`src/rtl/mmio_seg7_display.sv`:
```
// Memory-mapped 8-digit seven-segment display controller with DATA/CTRL/FRAME registers.
// Register writes are double-buffered into shadow copies that commit only at frame boundaries.
module mmio_seg7_display #(
    parameter logic [31:0] BASE_ADDR = 32'h1001_4000,
    parameter int          SCAN_DIV  = 100000
) (
    input  logic        clk_in,
    input  logic        reset,
    input  logic        bus_cs,
    input  logic        bus_we,
    input  logic [31:0] bus_addr,
    input  logic [31:0] bus_wdata,
    output logic [31:0] bus_rdata,
    output logic        bus_hit,
    output logic [7:0]  o_seg,
    output logic [7:0]  o_sel,
    output logic        frame_tick
);

    localparam int CNT_W = (SCAN_DIV > 2) ? $clog2(SCAN_DIV) : 1;
    localparam logic [CNT_W-1:0] CNT_MAX = CNT_W'(SCAN_DIV - 1);

    localparam logic [1:0] REG_DATA  = 2'd0;
    localparam logic [1:0] REG_CTRL  = 2'd1;
    localparam logic [1:0] REG_FRAME = 2'd2;

    // Active-low {g,f,e,d,c,b,a} pattern for one hex nibble.
    function automatic logic [6:0] hex_to_seg(input logic [3:0] nib);
        logic [6:0] seg;
        case (nib)
            4'h0:    seg = 7'h40;
            4'h1:    seg = 7'h79;
            4'h2:    seg = 7'h24;
            4'h3:    seg = 7'h30;
            4'h4:    seg = 7'h19;
            4'h5:    seg = 7'h12;
            4'h6:    seg = 7'h02;
            4'h7:    seg = 7'h78;
            4'h8:    seg = 7'h00;
            4'h9:    seg = 7'h10;
            4'hA:    seg = 7'h08;
            4'hB:    seg = 7'h03;
            4'hC:    seg = 7'h46;
            4'hD:    seg = 7'h21;
            4'hE:    seg = 7'h06;
            default: seg = 7'h0E;
        endcase
        return seg;
    endfunction

    logic [31:0]      data_reg;
    logic             ctrl_en;
    logic [7:0]       ctrl_dp;
    logic [31:0]      shown_data;
    logic             shown_en;
    logic [7:0]       shown_dp;
    logic             pending;
    logic [CNT_W-1:0] cnt;
    logic [2:0]       digit;
    logic [15:0]      frame_cnt;

    logic [31:0] offset;
    logic [1:0]  reg_idx;
    logic        wr_data;
    logic        wr_ctrl;
    logic        slot_end;
    logic [3:0]  cur_nib;

    // Address decode: word-aligned offsets 0, 4 and 8 only.
    always_comb begin
        offset  = bus_addr - BASE_ADDR;
        reg_idx = offset[3:2];
        bus_hit = bus_cs && (offset <= 32'd8) && (offset[1:0] == 2'b00);
    end

    assign wr_data = bus_hit && bus_we && (reg_idx == REG_DATA);
    assign wr_ctrl = bus_hit && bus_we && (reg_idx == REG_CTRL);

    always_comb begin
        bus_rdata = 32'h0;
        if (bus_hit && !bus_we) begin
            case (reg_idx)
                REG_DATA:  bus_rdata = data_reg;
                REG_CTRL:  bus_rdata = {16'h0, ctrl_dp, 7'h0, ctrl_en};
                REG_FRAME: bus_rdata = {16'h0, frame_cnt};
                default:   bus_rdata = 32'h0;
            endcase
        end
    end

    assign slot_end   = (cnt == CNT_MAX);
    assign frame_tick = slot_end && (digit == 3'd7);

    // Programmed registers; FRAME writes fall through and do nothing.
    always_ff @(posedge clk_in or negedge reset) begin
        if (!reset) begin
            data_reg <= 32'h0;
            ctrl_en  <= 1'b1;
            ctrl_dp  <= 8'h00;
        end else begin
            if (wr_data) begin
                data_reg <= bus_wdata;
            end
            if (wr_ctrl) begin
                ctrl_en <= bus_wdata[0];
                ctrl_dp <= bus_wdata[15:8];
            end
        end
    end

    // Shadow commit: takes pre-edge register values; a same-edge write stays pending.
    always_ff @(posedge clk_in or negedge reset) begin
        if (!reset) begin
            shown_data <= 32'h0;
            shown_en   <= 1'b1;
            shown_dp   <= 8'h00;
            pending    <= 1'b0;
        end else begin
            if (frame_tick && pending) begin
                shown_data <= data_reg;
                shown_en   <= ctrl_en;
                shown_dp   <= ctrl_dp;
            end
            if (wr_data || wr_ctrl) begin
                pending <= 1'b1;
            end else if (frame_tick) begin
                pending <= 1'b0;
            end
        end
    end

    always_ff @(posedge clk_in or negedge reset) begin
        if (!reset) begin
            cnt       <= '0;
            digit     <= 3'd0;
            frame_cnt <= 16'h0;
        end else begin
            if (slot_end) begin
                cnt   <= '0;
                digit <= digit + 3'd1;
            end else begin
                cnt <= cnt + 1'b1;
            end
            if (frame_tick) begin
                frame_cnt <= frame_cnt + 16'd1;
            end
        end
    end

    assign cur_nib = shown_data[{digit, 2'b00} +: 4];

    always_comb begin
        if (shown_en) begin
            o_sel = ~(8'b1 << digit);
            o_seg = {~shown_dp[digit], hex_to_seg(cur_nib)};
        end else begin
            o_sel = 8'hFF;
            o_seg = 8'hFF;
        end
    end

endmodule

```
`config.mk`:
```
export PLATFORM = asap7
export DESIGN_NAME = mmio_seg7_display
export DESIGN_NICKNAME = d
export VERILOG_FILES = /design/src/rtl/mmio_seg7_display.sv
export SDC_FILE = /design/constraint.sdc
export NUM_CORES = 1
export LEC_CHECK = 0
export BUFFER_PORTS_ARGS = -buffer_cell BUFx2_ASAP7_75t_R
export CAP_MARGIN = 20
export CORE_MARGIN = 1.2
export CORE_UTILIZATION = 45
export CORNER = BC
export CTS_BUF_LIST = BUFx16f_ASAP7_75t_R
export CTS_CLUSTER_SIZE = 40
export DETAILED_ROUTE_END_ITERATION = 8
export PLACE_DENSITY = 0.79
export SETUP_SLACK_MARGIN = 40.0
export SLEW_MARGIN = 0
export SYNTH_ARGS = -nofsm -noshare
export SYNTH_HDL_FRONTEND = slang
export SYNTH_SLANG_ARGS = --single-unit
export TNS_END_PERCENT = 30
```
`constraint.sdc`:
```
# times in ps, capacitances in fF
create_clock -name clk_in -period 490 [get_ports clk_in]
set_clock_uncertainty 10 [all_clocks]
set_input_delay 147 -clock clk_in [delete_from_list [all_inputs] [get_ports clk_in]]
set_output_delay 147 -clock clk_in [all_outputs]
set_load 2 [all_outputs]
```
# Word level (Yosys, flattened, before mapping)

Memory sizes are Yosys's and may differ from the RTL's.
Index checks and enable logic that the tools add are counted.

Add/sub/neg operators: 4
Multipliers: 0
Div/mod/pow operators: 0
Order comparisons: 2
Equal/unequal tests: 4
Shift operators: 2
Mux-type cells: 9
Bitwise gates (word level): 2
Reductions and logical operators: 13

Operators with widths:

| operator                                                                | number |
|---|---|
| 32-bit case mux with 3 select lines                                     | 1 |
| 32-bit by 4-bit <= comparator with 1-bit output (second input constant) | 1 |
| 32-bit two-way mux                                                      | 1 |
| 32-bit by 6-bit variable part select with 4-bit output                  | 1 |
| 32-bit by 29-bit subtractor with 32-bit output (second input constant)  | 1 |
| 17-bit by 1-bit adder with 17-bit output (second input constant)        | 1 |
| 17-bit equality test (second input constant)                            | 1 |
| 17-bit two-way mux                                                      | 1 |
| 16-bit by 1-bit adder with 16-bit output (second input constant)        | 1 |
| 8-bit two-way mux                                                       | 2 |
| 1-bit logical AND                                                       | 8 |
| 8-bit inverter                                                          | 1 |
| 1-bit by 3-bit left shift with 8-bit output (first input constant)      | 1 |
| 2-bit logical NOT                                                       | 2 |
| 3-bit by 4-bit < comparator with 1-bit output (second input constant)   | 1 |
| 3-bit by 1-bit adder with 3-bit output (second input constant)          | 1 |
| 1-bit binary-select mux with 3-bit select                               | 1 |
| 3-bit equality test (second input constant)                             | 1 |
| 1-bit two-way mux                                                       | 3 |
| 2-bit by 1-bit equality test with 1-bit output (second input constant)  | 1 |
| 2-bit equality test (second input constant)                             | 1 |
| 2-bit nonzero test                                                      | 1 |
| 1-bit logical NOT                                                       | 1 |
| 1-bit logical OR                                                        | 1 |
| 1-bit inverter                                                          | 1 |

Register bits: 119
Latch bits: 0
Bits in writable memories: 0
ROM bits: 112
Input bits: 68
Logic and storage cells: 47
Memories kept: 1

Memory list:

| name             | depth | bits a word | rd ports | clocked after memory_dff | wr ports | line | source |
|---|---|---|---|---|---|---|---|
| (name not given) | 16    | 7           | 1        | 0                        | 0        | 30   | `case (nib)` |

# Depth between registers and ports, before layout

Gate-level depths: netlist of the first run.

Depth in word-level cells: 8
Depth in mapped cells: 9

# Worst setup path before layout of the first run

No wires, ideal clock.

Path kind: input to output
Start: input bus_addr[3]
End: output bus_rdata[21]
Arrival: 339.4 ps
Setup slack: -6.4 ps
Cell stages on the path: 9
Buffers on the path: 2
Path through: BUFx2 > AND2x2 > OR5x1 > OR4x1 > OR3x1 > NOR2x1 > AND2x2 > BUFx2 > AND3x1

Longest elaborated chain between the ends: 6
Elaborated cells between the ends (all ways): 10
Those cells by class: add/sub: 1; order compare: 1; eq/ne: 2; mux: 2; reduce/logical: 4

Ends and longest elaborated chain:

| item                                               | line | source |
|---|---|---|
| start, declared                                    | 11   | `input logic [31:0] bus_addr,` |
| 32-bit by 29-bit subtractor with 32-bit output (*) | 71   | `offset = bus_addr - BASE_ADDR;` |
| 32-bit by 4-bit <= comparator with 1-bit output    | 73   | `bus_hit = bus_cs && (offset <= 32'd8) && (offset[1:0] == 2'b00);` |
| 1-bit logical AND (2 in a row)                     | 73   |  |
| 1-bit logical AND                                  | 81   | `if (bus_hit && !bus_we) begin` |
| 32-bit two-way mux (*)                             | 81   |  |
| end, declared                                      | 13   | `output logic [31:0] bus_rdata,` |

Mark *: on every way between the ends. The rest lies on a longest branch, timed or not.

# Worst setup path in the final report of the first run

Start: input bus_addr[18]
End: output bus_rdata[21]

Longest elaborated chain between the ends: 6

Ends and longest elaborated chain:

| item                                            | line |
|---|---|
| 32-bit by 29-bit subtractor with 32-bit output  | 71 |
| 32-bit by 4-bit <= comparator with 1-bit output | 73 |
| 1-bit logical AND (2 in a row)                  | 73 |
| 1-bit logical AND                               | 81 |
| 32-bit two-way mux                              | 81 |

Every way passes these cells.

==> results of run 1 <==
==> metal layers <==
metal	track usage	share of wire	wire length, µm
M3	0.177	0.51	1060
M2	0.189	0.35	723
M5	0.0377	0.055	114
M7	0	0	0
M4	0.0245	0.092	191
M6	0	0	0
==> final cells by class <==
class | count | area, µm²
Multi-Input combinational cell | 459 | 48.3
Clock buffer | 17 | 5.45
Inverter | 59 | 2.61
Fill cell | 1039 | 86.6
Timing Repair Buffer | 141 | 11.9
Clock inverter | 15 | 1.06
Tap cell | 106 | 3.09
Sequential cell | 119 | 45.1
Tie cell | 119 | 5.21
==> Yosys cell counts <==
cell type    number
AND2x2           45
AND3x1           37
AND4x1            2
AND5x1            2
AO21x1           20
AO21x2            1
AO221x1           4
AO22x1            3
AO32x1            3
AOI211x1          3
AOI21x1          13
BUFx2            27
BUFx3             7
BUFx6f            3
DFFASRHQNx1     119
INVx1            59
MAJx2             1
NAND2x1          95
NAND3x1           1
NOR2x1           15
OA211x2          19
OA21x2           76
OAI21x1           7
OAI22x1           9
OR2x2             7
OR3x1            28
OR4x1            30
OR5x1             9
TIEHIx1           1
XNOR2x2           9
XOR2x2           19
==> path summary, 6_finish.rpt <==
check,depth (start not counted),endpoint,start,slack (ps)
setup / recovery,9,bus_rdata[21],bus_addr[18],-9
hold / removal,1,shown_data[11],data_reg[11],31
setup reg to reg,7,shown_data[25],cnt[0],135
hold reg to reg,1,shown_data[11],data_reg[11],31
max in group asynchronous,2,shown_data[4],reset,269
min in group asynchronous,1,shown_data[16],reset,108
==> power by group through the flow <==
stage	combinational (W)	clock, W	sequential [W]
after detailed placement	0.0000497	0	0.000247
after floorplan	0.0000244	0	0.000247
after CTS	0.0000508	0.000515	0.000243
final	0.0000513	0.000514	0.000243
after global placement	0.0000495	0	0.000247
after global routing	0.0000543	0.000528	0.000242
==> kinds of logic after synthesis <==
kind of cell | count (synthesis) | share of synthesized area
simple gates | 271 | 0.253
compound gates | 158 | 0.178
flops | 119 | 0.464
buf+inv | 96 | 0.0576
xor+xnor | 28 | 0.0462
fa+ha+maj | 1 | 0.00135
other cells | 1 | 0.000450
==> stage by stage <==
step / setup slack, ps / instances / util / hold slack [ps]
6_report: -8.95 / 1035 / 0.586 / 30.5
5_1_grt: -13.3 / 1035 / 0.586 / 31.4
4_1_cts: -7.92 / 1035 / 0.586 / 32.2
3_5_place_dp: -18.6 / 1001 / 0.546 / 32.1
3_3_place_gp: -16.5 / 1001 / 0.546 / 31.7
2_1_floorplan: 14.7 / 792 / - / 28.6
==> timing repair <==
item	CTS	global route
hold endpoints to repair	0	0
endpoints found under the setup margin	40	40
setup buffers	1	0
resized for setup	72	0
pin swaps	38	10
gates cloned	1	0
==> cell usage in the layout, fill, tap and decap left out, drive strengths merged, types with 13 or more instances in the layout <==
cell type / Yosys / layout
TIEHI: 1 / 119
BUF: 37 / 158
AND2: 45 / 46
OA21: 76 / 76
OR3: 28 / 28
AOI21: 13 / 13
OA211: 19 / 19
XOR2: 19 / 19
OR4: 30 / 30
INV: 59 / 74
AO21: 21 / 21
NAND2: 95 / 95
AND3: 37 / 37
NOR2: 15 / 15
DFFASRHQN: 119 / 119
==> summary.md, run 1 <==
| Metric | Value |
|---|---|
| Top Ports | 118 |
| Nets | between 900 and 1k |
| Switch share | 0.269 |
| GP Congestion | 0.582 |
| GR Util All Layers | 0.0875 |
| Int Power | between 0.0005 and 0.0006 W |
| Setup violations, final | 32 |
| CP Data Arrival Time | ~340 ps |
| Slowest stage delay, CP | between 30 and 40 ps |
| DIE AREA | about 290 µm² |
| Core Box Area | about 210 µm² |
| Setup TNS | -164 ps |
| Area after DPL | 114 µm² |
| Clock share of power | 0.636 |
| Sinks on Clock Net | around 120 |
| Worst path cell trace | BUFx6f -> OR4x1 -> OR5x1 -> AO22x2 -> OR3x1 -> NOR2x2 -> AND2x6 -> AND3x4 -> BUFx6f |
| Violated checks | setup timing |
| Clock slew at reported path FFs | 9 ps |
| Ys Warns | 1 |
| Sequential share of power | 0.300 |
| Final HPWL DP | 1.57 mm |
| Static Leak | 73.0 nW |
| Critical Path RT | 333 ps |
| CP most frequent cell | BUFx6f |
| Via density | between 6 and 7 |
| Cells after Synth | about 670 |
| Delay-heaviest family, CP | simple AND/OR/NAND/NOR gates |
| Final ANT Viol Nets | 0 |
| Vias post-DR | ~7.2k |
| Clk Latency, worst-skew pair | about 48 ps |
| Largest net degree at the start of global routing | 47 |
| Total power | a little over 0.0008 W |
| Synth cell types | 31 |
| Drt total wl | around 2.1 mm |
| Crit path launch type | input pin |
| Fmax | roughly 2.0 GHz |
| Leading area contributor after synthesis | DFFASRHQNx1 |
| Psw | approximately 0.00022 W |
| Final-report hold violation count | 0 |
| Fin worst setup slack | -8.95 ps |
| Run status | finished, violations left |
| Number of synthesized register bits | ~120 |
| DRT iter0 DRCs | 160 |
| Peak VDD IR | ~3400 µV |
| Hold-fix buffers at CTS | 0 |
| Share of layout cells above drive strength 1 | 0.395 |
| Remaining global-route overflow | 0 |
| CTS Buffer Depth | 2 |
| Synth-to-Final Area Change | 26.2% |
| Avg Inst Size Synth | about 0.14 µm² |
| DRC | 0 |
| Sequential cell area fraction in the yosys report | 0.464 |
| Worst Tran Pin Value | 174 ps |
| Wire per inst | about 2.0 µm |
| Crit-path max FO | 8 |
| Final min period | between 400 and 500 ps |
| DRT Pass-1 Iters | 4 |
| Synth top area cells | DFFASRHQNx1, NAND2x1, OA21x2 |
| CP max-delay cell | OR4x1 |
| Unrepaired setup endpoints after global routing | true |
| PortBufs | around 120 |
| CTS tree | built |
| TritonCTS buffer count | 17 |
| Final Instance Area | approximately 120 µm² |
| Syn Std Cell Area | a little under 100 µm² |
| First-pass GRT wire length | 3.38 mm |
| Vias in the first global route | between 6k and 7k |
| Relative slew slack | 0.456 |
| Pwr/cell area | 6580 nW/µm² |
| CTS H-tree lvls | 4 |
| Area share of the largest cell type after synthesis | 0.464 |
| Critical path capture point type | output pin |
| Critical path class | in2out |
| Worst hold path class | reg2reg |
| WP buf/inv | 2 |
| # rows | 53 |
| Die extent in y | between 15 and 20 µm |
| Maxcap violations | 0 |
| ANT cells | 0 |
| Root Driver | BUFx16f |
| Combinational cell fraction of total power | 0.063 |
| Fin crit share | 1.02 |
| Max-slew violation count | 0 |
| Die width | approximately 17 µm |
| Starting Density | 0.464 |
No activity file was read; power rests on OpenSTA's default activity.
==> run 2: changes to the inputs <==
--- a/config.mk
+++ b/config.mk
@@ -5,6 +5,7 @@
 export SDC_FILE = /design/constraint.sdc
 export NUM_CORES = 1
 export LEC_CHECK = 0
+export ABC_CLOCK_PERIOD_IN_PS = 420
 export BUFFER_PORTS_ARGS = -buffer_cell BUFx2_ASAP7_75t_R
 export CAP_MARGIN = 20
 export CORE_MARGIN = 1.2
@@ -14,7 +15,7 @@
 export CTS_CLUSTER_SIZE = 40
 export DETAILED_ROUTE_END_ITERATION = 8
 export PLACE_DENSITY = 0.79
-export SETUP_SLACK_MARGIN = 40.0
+export SETUP_SLACK_MARGIN = 10.0
 export SLEW_MARGIN = 0
 export SYNTH_ARGS = -nofsm -noshare
 export SYNTH_HDL_FRONTEND = slang
==> constraint.sdc (replaced) <==
# times in ps, capacitances in fF
create_clock -name clk_in -period 420 [get_ports clk_in]
set_clock_uncertainty 10 [all_clocks]
set_input_delay 126 -clock clk_in [delete_from_list [all_inputs] [get_ports clk_in]]
set_output_delay 126 -clock clk_in [all_outputs]
set_load 2 [all_outputs]
==> summary.md, run 2 (synthesized netlist as in run 1, its figures left out) <==
| Metric | Value |
|---|---|
| Run status | finished, violations left |
| Violated checks | setup timing |
| CP Data Arrival Time | approximately 320 ps |
| Placed insts | 1009 |
| DIE AREA | ~290 µm² |
| Wire per inst | roughly 2 µm |
| Post-route non-filler standard cell count | between 1k and 1.5k |
| Unrepaired setup endpoints after global routing | true |
| Max-slew violation count | 0 |
| Relative slew slack | 0.549 |
| Final-report hold violation count | 0 |
| Fin worst setup slack | -37.0 ps |
| Via density | around 6.9 |
| Worst hold path class | reg2reg |
| Largest net degree at the start of global routing | 58 |
| Final ANT Viol Nets | 0 |
| DRT iter0 DRCs | 179 |
| Starting Density | 0.464 |
| Final min period | ~460 ps |
| Critical path class | in2out |
| PortBufs | about 120 |
| GP Congestion | ~0.57 |
| Root Driver | BUFx16f |
| Maxcap violations | 0 |
| Clock slew at reported path FFs | a little over 8 ps |
| Top Ports | 118 |
| ANT cells | 0 |
| Pwr/cell area | 7520 nW/µm² |
| Critical path capture point type | output pin |
| Nets | a little under 1k |
| GR Util All Layers | 0.0866 |
| Remaining global-route overflow | 0 |
| Die extent in y | approximately 17 µm |
| Vias in the first global route | approximately 6.8k |
| Die width | roughly 17 µm |
| Vias post-DR | between 7k and 8k |
| CTS H-tree lvls | 4 |
| # rows | 53 |
| # fillers | ~1000 |
| DRT Pass-1 Iters | 4 |
| Crit-path max FO | 8 |
| Core Box Area | between 200 and 250 µm² |
| Static Leak | around 74 nW |
| TritonCTS buffer count | 17 |
| Sinks on Clock Net | ~120 |
| Area after DPL | 115 µm² |
| Drt total wl | about 2.1 mm |
| Final Instance Area | 124 µm² |
| Most frequent cells in the layout | DFFASRHQNx1, TIEHIx1, NAND2x1 |
| CTS tree | built |
| Synth-to-Final Area Change | 27.1% |
| CTS Buffer Depth | 2 |
| DRC | 0 |
| Fmax | roughly 2.2 GHz |
| Setup violations, final | 39 |
| Critical Path RT | about 280 ps |
| Fin crit share | 1.09 |
| Worst Tran Pin Value | between 100 and 150 ps |
| Peak VDD IR | roughly 3600 µV |
| Final HPWL DP | ~1.6 mm |
| First-pass GRT wire length | approximately 3.4 mm |
| Share of layout cells above drive strength 1 | 0.398 |
| Clk Latency, worst-skew pair | 47 ps |
| Crit path launch type | input pin |
-- run 2: cell types whose count changed in the layout (fill, tap and decap cells not counted), sizes merged --
cell  delta
BUF      +8
INV      -3
-- run 2: final timing paths --
kind / from / endpoint / slack [ps] / cells past startpoint
max: bus_addr[17] / bus_rdata[29] / -37 / 9
min: ctrl_dp[1] / shown_dp[1] / 33 / 1
max reg2reg: cnt[0] / shown_data[22] / 92 / 7
min reg2reg: ctrl_dp[1] / shown_dp[1] / 33 / 1
max in group asynchronous: reset / ctrl_dp[6] / 237 / 2
min in group asynchronous: reset / data_reg[31] / 86 / 1
-- run 2: metal layers --
metal	track usage	wire [µm]
M2	0.191	716
M3	0.172	1040
M4	0.0253	195
M7	0	0
M6	0	0
M5	0.0364	115
-- run 2: metrics by stage --
stage	hold slack [ps]	worst slack (ps)	setup TNS (ps)	utilization	total power, W
2_1_floorplan	28.6	-13.3	-261	-	0.000317
3_3_place_gp	31.7	-44.6	-1306	0.551	0.000348
3_5_place_dp	32.1	-46.5	-1346	0.551	0.000348
4_1_cts	32.4	-35.8	-1082	0.589	0.000932
5_1_grt	34.6	-41.3	-1367	0.590	0.000951
6_report	33.0	-37.0	-1154	0.590	0.000930
-- run 2: cell type report --
type	instances	area [µm²]	area share
clock inverter	12	0.816	0.00660
timing repair buffer	149	13.1	0.106
inverter	59	2.58	0.0209
multi-input combinational	459	48.3	0.391
sequential	119	45.1	0.365
tap	106	3.09	0.0250
clock buffer	17	5.45	0.0441
tie	119	5.21	0.0421
-- run 2: report_power, final --
part | internal [W] | switching (W)
clock | 0.000380 | 0.000205
combinational | 0.0000244 | 0.0000379
sequential | 0.000283 | 0.000000000000447
-- run 2: timing repair --
item                       in CTS  in global routing
hold buffers                    0                  0
setup endpoints to repair      39                 40
setup buffers                   1                  0
gates resized for setup        64                  9
pin swaps                      27                  9
cloned                          1                  0
-- run 2: worst max-delay path: stages --
cell	delay (ps)
BUFx6f	9
OR4x1	33
OR5x1	28
AO22x2	20
OR3x1	24
NOR2x2	15
AND2x6	24
AND3x4	22
BUFx6f	12
